===== src/rtl/fetch_unit.sv =====
`default_nettype none
// ============================================================================
// fetch_unit : multi-cycle MIPS fetch stage (PC, imem handshake, next-PC select)
// Revision   : 1.0
// ============================================================================
module fetch_unit #(
    parameter int                    DATA_WIDTH = 32,
    parameter logic [DATA_WIDTH-1:0] RESET_PC   = 32'h0040_0000
) (
    input  logic                  clk,
    input  logic                  reset,
    output logic                  imem_req,
    output logic [DATA_WIDTH-1:0] imem_addr,
    input  logic [DATA_WIDTH-1:0] imem_rdata,
    input  logic                  imem_ready,
    input  logic                  Jump,
    input  logic                  BranchEQ,
    input  logic                  BranchNE,
    input  logic                  Zero,
    input  logic                  stall,
    output logic [DATA_WIDTH-1:0] Instruction,
    output logic [5:0]            OP,
    output logic [DATA_WIDTH-1:0] PC,
    output logic [DATA_WIDTH-1:0] PC_4,
    output logic                  instr_valid,
    output logic [DATA_WIDTH-1:0] retired_cnt
);

    typedef enum logic [1:0] {
        IDLE  = 2'd0,
        FETCH = 2'd1,
        EXEC  = 2'd2
    } state_t;

    state_t                state_q, state_d;
    logic [DATA_WIDTH-1:0] pc_q, pc_d;
    logic [DATA_WIDTH-1:0] instr_q, instr_d;
    logic [DATA_WIDTH-1:0] retired_q, retired_d;

    logic [DATA_WIDTH-1:0] pc4_w;
    logic [DATA_WIDTH-1:0] jump_tgt_w;
    logic [DATA_WIDTH-1:0] br_off_w;
    logic [DATA_WIDTH-1:0] next_pc_w;
    logic                  br_taken_w;

    assign pc4_w      = pc_q + DATA_WIDTH'(4);
    assign jump_tgt_w = {pc4_w[DATA_WIDTH-1:28], instr_q[25:0], 2'b00};
    assign br_off_w   = {{(DATA_WIDTH-18){instr_q[15]}}, instr_q[15:0], 2'b00};
    assign br_taken_w = (BranchEQ & Zero) | (BranchNE & ~Zero);

    // Jump has priority over any taken branch.
    always_comb begin
        next_pc_w = pc4_w;
        if (Jump) begin
            next_pc_w = jump_tgt_w;
        end else if (br_taken_w) begin
            next_pc_w = pc4_w + br_off_w;
        end
    end

    always_ff @(posedge clk or negedge reset) begin
        if (!reset) begin
            state_q   <= IDLE;
            pc_q      <= RESET_PC;
            instr_q   <= '0;
            retired_q <= '0;
        end else begin
            state_q   <= state_d;
            pc_q      <= pc_d;
            instr_q   <= instr_d;
            retired_q <= retired_d;
        end
    end

    always_comb begin
        state_d     = state_q;
        pc_d        = pc_q;
        instr_d     = instr_q;
        retired_d   = retired_q;
        imem_req    = 1'b0;
        instr_valid = 1'b0;
        case (state_q)
            IDLE: begin
                state_d = FETCH;
            end
            FETCH: begin
                imem_req = 1'b1;
                if (imem_ready) begin
                    instr_d = imem_rdata;
                    state_d = EXEC;
                end
            end
            EXEC: begin
                instr_valid = 1'b1;
                if (!stall) begin
                    pc_d      = next_pc_w;
                    retired_d = retired_q + DATA_WIDTH'(1);
                    state_d   = FETCH;
                end
            end
            default: begin
                state_d = IDLE;
            end
        endcase
    end

    assign imem_addr   = pc_q;
    assign Instruction = instr_q;
    assign OP          = instr_q[31:26];
    assign PC          = pc_q;
    assign PC_4        = pc4_w;
    assign retired_cnt = retired_q;

endmodule
`default_nettype wire

===== config.mk =====
export PLATFORM = asap7
export DESIGN_NAME = fetch_unit
export DESIGN_NICKNAME = d
export VERILOG_FILES = /design/src/rtl/fetch_unit.sv
export SDC_FILE = /design/constraint.sdc
export NUM_CORES = 1
export LEC_CHECK = 0
export ABC_AREA = 1
export BUFFER_PORTS_ARGS = -buffer_cell BUFx2_ASAP7_75t_R
export CAP_MARGIN = 25
export CORE_ASPECT_RATIO = 0.7
export CORE_UTILIZATION = 35
export CORNER = WC
export DETAILED_ROUTE_END_ITERATION = 16
export MAX_ROUTING_LAYER = M5
export PLACE_DENSITY = 0.68
export SLEW_MARGIN = 20
export SYNTH_ARGS = -nofsm -noshare
export SYNTH_HDL_FRONTEND = slang
export SYNTH_SLANG_ARGS = --single-unit

===== constraint.sdc =====
# times in ps, capacitances in fF
create_clock -name clk -period 1132 [get_ports clk]
set_input_delay 113.2 -clock clk [delete_from_list [all_inputs] [get_ports clk]]
set_output_delay 113.2 -clock clk [all_outputs]
set_load 1 [all_outputs]

; ---- Yosys cells after proc, flatten, opt, wreduce, memory -nomap -nowiden
; Cells that the tools add are included.
[word_totals]
regBits = 98
input_bits = 40
out_inout_bits = 168
word_cells = 27
[classes]
add_sub_neg = 3
n_eq_ne = 4
mux = 7
n_bitwise = 5
reduce_logical = 4
[op_table]
columns = operator, count
row1 = 32-bit two-way mux, 2
row2 = 32-bit by 1-bit adder with 32-bit output (second input constant), 1
row3 = 32-bit by 3-bit adder with 32-bit output (second input constant), 1
row4 = 32-bit adder, 1
row5 = 2-bit one-hot mux with 3 select lines, 1
row6 = 2-bit AND reduction, 3
row7 = 2-bit two-way mux, 2
row8 = 2-bit != test (second input constant), 2
row9 = 1-bit AND, 2
row10 = 2-bit by 1-bit equality test with 1-bit output (second input constant), 1
row11 = 2-bit equality test (second input constant), 1
row12 = 2-bit logical NOT, 1
row13 = 1-bit two-way mux, 2
row14 = 1-bit inverter, 2
row15 = 1-bit bitwise OR, 1

; ---- Depth between registers and ports, before layout
; Gate-level depths: netlist of run 1.
[logic_depth]
word_depth = 5
mapped_depth = 19
mapped_depth_nobuf = 18

; ---- Worst setup path before layout of run 1
; No wires, ideal clock.
[synth_path]
kind = register to register
startpoint = register pc_q[2] (netlist: PC[2])
endpoint = register pc_q[30] (netlist: PC[30])
setup_time_ps = 35.4
arrival_time_ps = 656.7
required_time_ps = 1096.6
slack_ps = 439.9
path_stages_with_launch = 19
n_path_buf = 1
period_less_slack_ps = 692.1
path_cell_list = DFFASRHQNx1 > NOR2x2 > NAND2x2 > BUFx12f > NOR2x2 > NAND2x2 > NOR2x1 > INVx1 > AOI21x1 > NOR2x2 > AND2x2 > NAND2x1 > OR2x2 > NOR2x2 > NOR2x2 > OAI21x1 > AND2x2 > OAI21x1 > NAND2x2
[synth_via]
elab_chain_cells = 4
[synth_rtl]
columns = item, line_no
row1 = from (decl), 36  ; logic [DATA_WIDTH-1:0] pc_q, pc_d;
row2 = from (signal assigned), 69  ; pc_q <= pc_d;
row3 = 32-bit by 3-bit adder with 32-bit output (*), 46  ; assign pc4_w = pc_q + DATA_WIDTH'(4);
row4 = 32-bit adder, 57  ; next_pc_w = pc4_w + br_off_w;
row5 = 32-bit two-way mux, 56  ; end else if (br_taken_w) begin
row6 = 32-bit two-way mux (*), 54  ; if (Jump) begin
; Mark *: on every way between the ends. The rest lies on a longest branch, timed or not.
; A chain may end at the register's enable or synchronous reset.

; ---- Final worst setup path of run 1
[layout_path]
startpoint = register pc_q[2] (netlist: PC[2])
endpoint = register pc_q[20] (netlist: PC[20])
[layout_via]
elab_chain_cells = 4
[layout_rtl]
columns = item, line_no
row1 = 32-bit by 3-bit adder with 32-bit output (*), 46
row2 = 32-bit adder, 57
row3 = 32-bit two-way mux (*), 56
row4 = 32-bit two-way mux (*), 54
; Marks and branches as above.

==> results.sh, run 1 <==
export IMPL_io_pins=208
export IMPL_syn_area_um2=134
export IMPL_port_buffers=201
export IMPL_ys_ff_latch=96
export IMPL_yosys_warnings=1
export IMPL_synth_commonest_cells="INVx1, NOR2x1, NAND2x1, DFFASRHQNx1, AO21x1"
export IMPL_hold_viol=0
export IMPL_clockRootBuffer="BUFx8"
export IMPL_ys_types=39
export IMPL_path_max_fanout=12
export IMPL_final_util=0.412
export IMPL_worst_setup_path_end_kind="flip-flop"
export IMPL_fmax_mhz=1220
export IMPL_outcome="complete, no violations"
export IMPL_tritoncts="built"
export IMPL_grt_max_degree=59
export IMPL_n_fill_cell=1891
export IMPL_gp_congestion=0.698
export IMPL_finalNetCount=1416
export IMPL_grt_usage=0.124
export IMPL_route_detailed_drc=0
export IMPL_finalSetupViolations=0
export IMPL_arrival_ps=869
export IMPL_multi_input_area_um2=83.3
export IMPL_grt_pass1_vias=9540
export IMPL_drt_total_wl_mm=3.69
export IMPL_min_path_type="primary input to asynchronous set/reset pin"
export IMPL_ys_seq_area_frac=0.271
export IMPL_coreArea_um2=379
export IMPL_cap_violations=0
export IMPL_wl_per_cell_um=2.46
export IMPL_first_pass_iters=4
export IMPL_grt_pass1_wl_mm=5.46
export IMPL_vias=10700
export IMPL_num_antenna_cells=0
export IMPL_synthFlopType="DFFASRHQNx1"
export IMPL_startpoint_type="flip-flop"
export IMPL_dieArea_um2=467
export IMPL_die_h_um=18.4
export IMPL_area_growth_pct=16.3
export IMPL_row_count=60
export IMPL_drv_slew=0
export IMPL_clock_sinks=96
export IMPL_cts_resized=0
export IMPL_yosysTopAreaCellShare=0.271
export IMPL_async_reset_ff_frac=1.00
export IMPL_clk_latency_ps=88
export IMPL_worst_pin_slew_ps=238
export IMPL_p_per_area_nw_per_um2=4920
export IMPL_synthTopCellsByArea="DFFASRHQNx1, NOR2x1, NAND2x1"
export IMPL_p_leak_nw=1530
export IMPL_drt_initial_drc_count=197
export IMPL_avgViaCountPerCell=7.13
export IMPL_fin_skew_ps=8.33
export IMPL_tns_ps=0
export IMPL_dieWidth_um=25.4
export IMPL_fin_crit_ps=819
export IMPL_ctsHoldBuffers=0
export IMPL_period_share=0.724
export IMPL_yosysTopAreaCell="DFFASRHQNx1"
export IMPL_clk_path_buf_depth=2
export IMPL_drtAntennaViolNets=0
export IMPL_crit_type="flip-flop to flip-flop"
export IMPL_required_ps=1181
export IMPL_synth_most_common_cell="INVx1"
export IMPL_ir_drop_v=0.00133
export IMPL_avgSynthCellArea_um2=0.119
export IMPL_rsz0062_at_grt="no"
export IMPL_cts_buffers=9
export IMPL_drive_gt1_frac=0.297
export IMPL_register_area_um2=36.4
export IMPL_start_util=0.355
export IMPL_slew_headroom=0.255
export IMPL_clk_pin_slew_ps=34
export IMPL_postCtsSetupBuffers=0
export IMPL_netlist_instances=1125
export IMPL_hpwl_mm=3.00
export IMPL_grt_remaining_overflow=0
export IMPL_cts_htree_levels=3
worst paths after layout:
kind	start	end	depth (start not counted)	slack [ps]
min	reset	retired_cnt[8]$_DFFE_PN0P_	1	29
max reg2reg	PC[2]$_DFFE_PN0P_	PC[20]$_DFFE_PN0P_	15	313
min in group clk	imem_rdata[0]	Instruction[0]$_DFFE_PN0P_	2	54
min reg2reg	PC[23]$_DFFE_PN0P_	PC[23]$_DFFE_PN0P_	1	106
max in group asynchronous	reset	PC[22]$_DFFE_PN1P_	3	847
max	PC[2]$_DFFE_PN0P_	PC[20]$_DFFE_PN0P_	15	313
metal layers:
metal / share of wire / routed length, um / track usage / vias up
M3: 0.45 / 1670 / 0.177 / 785
M4: 0.11 / 421 / 0.0303 / 160
M7: 0 / 0 / - / -
M1: - / - / - / 3919
M6: 0 / 0 / - / 0
M2: 0.40 / 1460 / 0.235 / 5820
M5: 0.037 / 138 / 0.0239 / 0
flip-flops by register name, summed over array words and instances, names as in the netlist:
name	count
state_q	2
PC	30
Instruction	32
retired_cnt	32
metrics by stage:
stage / worst slack (ps) / area (um^2) / std cells / hold WS (ps) / total power, W
2_1_floorplan: 440 / 139 / 1225 / 70.4 / 0.000593
3_3_place_gp: 335 / 152 / 1477 / 102 / 0.000700
3_5_place_dp: 322 / 152 / 1477 / 104 / 0.000703
4_1_cts: 320 / 155 / 1493 / 49.8 / 0.000765
5_1_grt: 279 / 156 / 1499 / 23.3 / 0.000802
6_report: 313 / 156 / 1499 / 28.6 / 0.000769
report_power, final:
part / internal (W) / switching [W]
Clock: 0.0000254 / 0.0000350
Combinational: 0.000228 / 0.000329
Sequential: 0.000111 / 0.0000386
cell families (layout without fill, tap and decap cells):
family                   after synthesis  in the layout  synth area share
AO/OA/AOI/OAI                        291            291             0.238
XOR/XNOR                              58             58            0.0694
adder cells (fa/ha/maj)                3              3           0.00402
buffers and inverters                273            427             0.108
flip-flops                            96             96             0.271
other                                  2            102          0.000651
AND/OR/NAND/NOR                      402            402             0.309
cells in the final DEF, fill, tap and decap left out, drive strengths merged, types with 2 or more instances in the layout:
| master | n |
|---|---|
| AO21 | 88 |
| AND2 | 35 |
| AND5 | 4 |
| TIEHI | 96 |
| OA211 | 3 |
| FA | 2 |
| OA22 | 5 |
| AO22 | 8 |
| TIELO | 6 |
| AND3 | 33 |
| CKINVDC | 3 |
| BUF | 224 |
| NAND2 | 115 |
| AOI22 | 5 |
| DFFASRHQN | 96 |
| NAND3 | 23 |
| OR2 | 2 |
| AND4 | 6 |
| NOR3 | 16 |
| NOR2 | 168 |
| OA21 | 21 |
| AO32 | 2 |
| XOR2 | 57 |
| INV | 200 |
| OAI22 | 6 |
| OAI21 | 70 |
| AOI21 | 75 |
| AO221 | 7 |
layout make-up:
| cell class | count | area share |
|---|---|---|
| multi-input cells | 754 | 0.534 |
| flip-flops and latches | 96 | 0.233 |
| repair buffers | 215 | 0.107 |
| inverters | 196 | 0.0558 |
| tie cells | 102 | 0.0286 |
| well taps | 120 | 0.0224 |
| clock buffers | 9 | 0.0101 |
| clock inverters | 7 | 0.00943 |
critical path, stage by stage (launching register included):
cell         delay [ps]
DFFASRHQNx1         122
NOR2x2               44
NAND2x2              91
NOR2x2               77
NAND3x1              73
NAND2x1              38
AOI21x1              31
NOR2x1               44
AND2x2               49
AND2x2               36
NAND2x1              22
NOR2x1               30
NOR2x1               23
XOR2x2               43
AO21x1               34
OAI21x1              19
(Power assumes the default switching activity.)
==> run 2, diff against run 1 <==
clock period = 790 ps   (was 1132 ps; I/O delays follow)
==> run 2 against run 1 <==
  * Worst setup slack got worse by 280 ps
  * Core utilization about the same
  * Register-to-register slack got worse by 280 ps
  * Maximum frequency grew 7.7%
  * Design area about the same
  * Critical endpoint is now PC[23]$_DFFE_PN0P_
==> results.sh, run 2 (synthesized netlist as in run 1, its figures left out) <==
export IMPL_slowest_stage="DFFASRHQNx1"
export IMPL_p_leak_nw=1530
export IMPL_dieWidth_um=25.4
export IMPL_register_area_um2=36.4
export IMPL_mostFrequentLayoutCell="BUFx2"
export IMPL_num_antenna_cells=0
export IMPL_cts_buffers=9
export IMPL_hpwl_mm=3.01
export IMPL_coreArea_um2=379
export IMPL_ir_drop_v=0.00179
export IMPL_cp_top_family="simple AND/OR/NAND/NOR gates"
export IMPL_setup_ws_ps=29.3
export IMPL_fin_crit_ps=761
export IMPL_finalSetupViolations=0
export IMPL_vias=10600
export IMPL_tritoncts="built"
export IMPL_fmax_mhz=1310
export IMPL_grt_remaining_overflow=0
export IMPL_outcome="complete, no violations"
export IMPL_port_buffers=201
export IMPL_die_h_um=18.4
export IMPL_crit_buf_inv=2
export IMPL_wl_per_cell_um=2.42
export IMPL_grt_usage=0.124
export IMPL_start_util=0.355
export IMPL_rsz0062_at_grt="no"
export IMPL_worst_pin_slew_ps=233
export IMPL_drt_initial_drc_count=172
export IMPL_area_growth_pct=16.2
export IMPL_tns_ps=0
export IMPL_grt_pass1_wl_mm=5.49
export IMPL_n_fill_cell=1909
export IMPL_dpl_cell_count=1489
export IMPL_stdcell_count=1509
export IMPL_drv_slew=0
export IMPL_drt_total_wl_mm=3.65
export IMPL_row_count=60
export IMPL_mostFrequentLayoutCells="BUFx2, INVx1, NOR2x1"
export IMPL_fin_skew_ps=6.80
export IMPL_power_w=0.00110
export IMPL_path_cells="NOR2x2 -> NAND2x2 -> NOR3x2 -> BUFx2 -> NOR2x2 -> XOR2x2 -> NAND2x1 -> OAI21x1 -> INVx1 -> OAI21x1 -> NAND2x2 -> NAND2x1 -> XOR2x2 -> NOR2x1 -> OAI22x1"
export IMPL_clk_latency_ps=85
export IMPL_clock_sinks=96
export IMPL_max_stage_delay_ps=122
export IMPL_first_pass_iters=4
export IMPL_dieArea_um2=467
export IMPL_clk_pin_slew_ps=33
export IMPL_hold_viol=0
export IMPL_required_ps=836
export IMPL_route_detailed_drc=0
export IMPL_multi_input_area_um2=83.3
export IMPL_grt_pass1_vias=9676
export IMPL_grt_max_degree=49
export IMPL_worst_setup_path_end_kind="flip-flop"
export IMPL_drtAntennaViolNets=0
export IMPL_arrival_ps=807
export IMPL_ctsHoldBuffers=0
export IMPL_drive_gt1_frac=0.302
export IMPL_clk_path_buf_depth=2
export IMPL_period_share=0.963
export IMPL_slew_headroom=0.271
export IMPL_avgViaCountPerCell=7.03
export IMPL_path_max_fanout=6
export IMPL_post_place_ws_ps=29.1
export IMPL_clockRootBuffer="BUFx8"
export IMPL_cts_htree_levels=3
export IMPL_cap_violations=0
export IMPL_whs_ps=20.2
export IMPL_finalNetCount=1426
export IMPL_io_pins=208
export IMPL_p_per_area_nw_per_um2=7050
export IMPL_min_path_type="primary input to flip-flop"
export IMPL_gp_congestion=0.713
export IMPL_crit_type="flip-flop to flip-flop"
export IMPL_startpoint_type="flip-flop"
run 2: power by group:
group / internal, W / switching [W] / total [W]
sequential: 0.000158 / 0.0000508 / 0.000209
clock: 0.0000392 / 0.0000485 / 0.0000877
combinational: 0.000329 / 0.000473 / 0.000803
run 2: per-layer routing:
| metal | track usage | vias up | routed length (um) |
|---|---|---|---|
| M2 | 0.234 | 5804 | 1480 |
| M5 | 0.0199 | 0 | 113 |
| M4 | 0.0304 | 165 | 380 |
| M1 | - | 3939 | - |
| M3 | 0.182 | 694 | 1680 |
| M6 | - | 0 | 0 |
| M7 | - | - | 0 |
run 2: metrics by stage:
| stage | util | cell area [um^2] |
|---|---|---|
| 5_1_grt | 0.412 | 156 |
| 4_1_cts | 0.411 | 156 |
| 3_3_place_gp | 0.403 | 153 |
| 6_report | 0.412 | 156 |
| 2_1_floorplan | - | 139 |
| 3_5_place_dp | 0.403 | 153 |
run 2: timing repair:
item | in CTS | in global routing
gates resized for setup | 0 | 0
setup buffers | 0 | 2
setup endpoints to repair | 0 | 6
run 2: final cells by class:
type	instances	area share
Clock inverter	6	0.00719
Tie cell	102	0.0286
Multi-Input combinational cell	754	0.534
Timing Repair Buffer	225	0.108
Inverter	196	0.0559
Clock buffer	10	0.0114
Tap cell	120	0.0224
Sequential cell	96	0.233
run 2: worst reg2reg max path: cells and delay by family (launching register included):
kind / cells / stage delay [ps]
and+or+nand+nor: 8 / 322
buffers and inverters: 2 / 81
AOI/OAI and AO/OA: 3 / 86
DFF: 1 / 122
xor gates and xnor gates: 2 / 112
run 2: final timing paths:
check / cells after the start / start / endpoint / slack [ps]
max: 15 / PC[6]$_DFFE_PN0P_ / PC[23]$_DFFE_PN0P_ / 29
min: 2 / imem_rdata[15] / Instruction[15]$_DFFE_PN0P_ / 20
max reg2reg: 15 / PC[6]$_DFFE_PN0P_ / PC[23]$_DFFE_PN0P_ / 29
min reg2reg: 1 / PC[18]$_DFFE_PN0P_ / PC[18]$_DFFE_PN0P_ / 101
max in group asynchronous: 2 / reset / Instruction[2]$_DFFE_PN0P_ / 564
min in group asynchronous: 1 / reset / retired_cnt[23]$_DFFE_PN0P_ / 22
==> run 3, diff against run 2 <==
GPL_TIMING_DRIVEN = 0   (was default)
==> run 3 against run 2 <==
  * Wire length rose by 2.5%
  * Sequential share of layout area down 0.72 points
  * Maximum frequency decreased by 0.16%
  * Via count increased by 2.8%
  * Worst hold slack worse by 11 ps
  * Power increased by 2.4%
  * Combinational power grew 4.7%
  * Critical endpoint is now PC[21]$_DFFE_PN0P_
  * Highest routed layer unchanged
==> results.sh, run 3 (synthesized netlist as in run 1, its figures left out) <==
export IMPL_port_buffers=200
export IMPL_outcome="complete, no violations"
export IMPL_cap_violations=0
export IMPL_cts_buffers=9
export IMPL_setup_ws_ps=28.1
export IMPL_arrival_ps=810
export IMPL_area_growth_pct=19.9
export IMPL_pwr_share_comb=0.747
export IMPL_drive_gt1_frac=0.331
export IMPL_p_per_area_nw_per_um2=6990
export IMPL_required_ps=838
export IMPL_post_place_ws_ps=6.28
export IMPL_grt_usage=0.125
export IMPL_tns_ps=0
export IMPL_final_util=0.425
export IMPL_worst_pin_slew_ps=145
export IMPL_wl_per_cell_um=2.38
export IMPL_coreArea_um2=379
export IMPL_period_share=0.964
export IMPL_n_fill_cell=1948
export IMPL_multi_input_area_um2=83.3
export IMPL_grt_pass1_vias=9593
export IMPL_fin_skew_ps=6.60
export IMPL_finalNetCount=1490
export IMPL_rr_worst_depth=15
export IMPL_die_h_um=18.4
export IMPL_finalSetupViolations=0
export IMPL_route_detailed_drc=0
export IMPL_ir_drop_v=0.00183
export IMPL_mostFrequentLayoutCells="BUFx2, INVx1, NOR2x1"
export IMPL_cts_resized=0
export IMPL_num_antenna_cells=0
export IMPL_fin_crit_ps=762
export IMPL_grt_pass1_wl_mm=5.53
export IMPL_clk_latency_ps=83
export IMPL_start_util=0.355
export IMPL_mostFrequentLayoutCell="BUFx2"
export IMPL_dieArea_um2=467
export IMPL_drv_slew=0
export IMPL_worst_setup_path_end_kind="flip-flop"
export IMPL_slew_headroom=0.547
export IMPL_clk_pin_slew_ps=32
export IMPL_grt_remaining_overflow=0
export IMPL_fmax_mhz=1310
export IMPL_seqPwrFrac=0.179
export IMPL_register_area_um2=36.4
export IMPL_design_area_um2=161
export IMPL_avgViaCountPerCell=6.93
export IMPL_intPower_w=0.000544
export IMPL_tritoncts="built"
export IMPL_hold_viol=0
export IMPL_hpwl_mm=3.12
export IMPL_row_count=60
export IMPL_dpl_cell_area_um2=158
export IMPL_swShare=0.515
export IMPL_p_sw_w=0.000580
export IMPL_dieWidth_um=25.4
export IMPL_first_pass_iters=3
export IMPL_min_path_type="primary input to asynchronous set/reset pin"
export IMPL_drt_total_wl_mm=3.75
export IMPL_vias=10900
export IMPL_cts_htree_levels=3
export IMPL_io_pins=208
export IMPL_startpoint_type="flip-flop"
export IMPL_path_max_fanout=6
export IMPL_grt_max_degree=43
export IMPL_clockRootBuffer="BUFx8"
export IMPL_p_leak_nw=1610
export IMPL_clk_path_buf_depth=2
export IMPL_drtAntennaViolNets=0
export IMPL_drt_initial_drc_count=172
export IMPL_gp_congestion=0.702
export IMPL_crit_type="flip-flop to flip-flop"
export IMPL_power_frac_clock=0.074
export IMPL_whs_ps=8.81
export IMPL_clock_sinks=96
-- run 3: cell types whose count changed in the layout (fill, tap and decap cells not counted) --
cell | previous run | this run
BUFx10 | 3 | 0
BUFx12f | 0 | 1
BUFx16f | 0 | 1
BUFx2 | 219 | 285
BUFx24 | 0 | 1
BUFx3 | 2 | 1
BUFx4 | 1 | 0
CKINVDCx5p33 | 1 | 2
CKINVDCx6p67 | 1 | 0
INVx1 | 186 | 188
INVx2 | 10 | 8
INVx4 | 0 | 1
INVx5 | 3 | 1
INVx8 | 1 | 2
-- run 3: worst paths after layout --
kind                                         start                           to  slack, ps
worst max register to register   PC[9]$_DFFE_PN0P_           PC[21]$_DFFE_PN0P_         28
min in group clk                    imem_rdata[31]  Instruction[31]$_DFFE_PN0P_         23
worst max-delay path             PC[9]$_DFFE_PN0P_           PC[21]$_DFFE_PN0P_         28
worst min-delay path                         reset   retired_cnt[8]$_DFFE_PN0P_          9
max in group asynchronous                    reset           PC[22]$_DFFE_PN1P_        618
worst min register to register  PC[18]$_DFFE_PN0P_           PC[18]$_DFFE_PN0P_        102
-- run 3: routing by layer --
layer / routed length [um] / vias to the layer above / global-route usage
M6: 0 / 0 / -
M1: - / 4067 / -
M2: 1490 / 5933 / 0.236
M7: 0 / - / -
M5: 134 / 0 / 0.0236
M4: 413 / 159 / 0.0293
M3: 1710 / 739 / 0.181
-- run 3: cell type report --
class | instances | share of cell area
Multi-Input combinational cell | 754 | 0.517
Sequential cell | 96 | 0.226
Timing Repair Buffer | 212 | 0.100
Inverter | 196 | 0.0539
Buffer | 77 | 0.0361
Tie cell | 102 | 0.0277
Tap cell | 120 | 0.0217
Clock buffer | 10 | 0.0102
Clock inverter | 6 | 0.00697
-- run 3: timing repair --
| item | CTS | global route |
|---|---|---|
| setup buffers | 0 | 9 |
| setup endpoints to repair | 0 | 7 |
| hold buffers | 1 | 0 |
| hold endpoints to repair | 17 | 0 |
-- run 3: power by group through the flow --
stage	sequential [W]	combinational (W)	clock [W]
floorplan	0.000198	0.000651	0
global placement	0.000205	0.000825	0
detailed placement	0.000205	0.000832	0
CTS	0.000203	0.000834	0.0000854
global route	0.000205	0.000882	0.0000883
finish	0.000202	0.000841	0.0000832
-- run 3: per-stage QoR --
step / cells / total power (W)
finish: 1573 / 0.00113
detailed placement: 1547 / 0.00104
global placement: 1545 / 0.00103
floorplan: 1225 / 0.000849
CTS: 1564 / 0.00112
global route: 1573 / 0.00117
-- run 3: critical path: stages (launching register included) --
cell	delay [ps]
DFFASRHQNx1	130
NOR2x1	45
NAND2x2	60
NOR3x2	63
AND2x2	48
NOR3x1	38
NOR2x1	58
NAND2x1	51
NOR2x1	43
AND2x2	40
AND2x2	35
INVx2	16
NAND2x1	25
OAI21x1	26
AOI21x1	20
OAI22x1	23
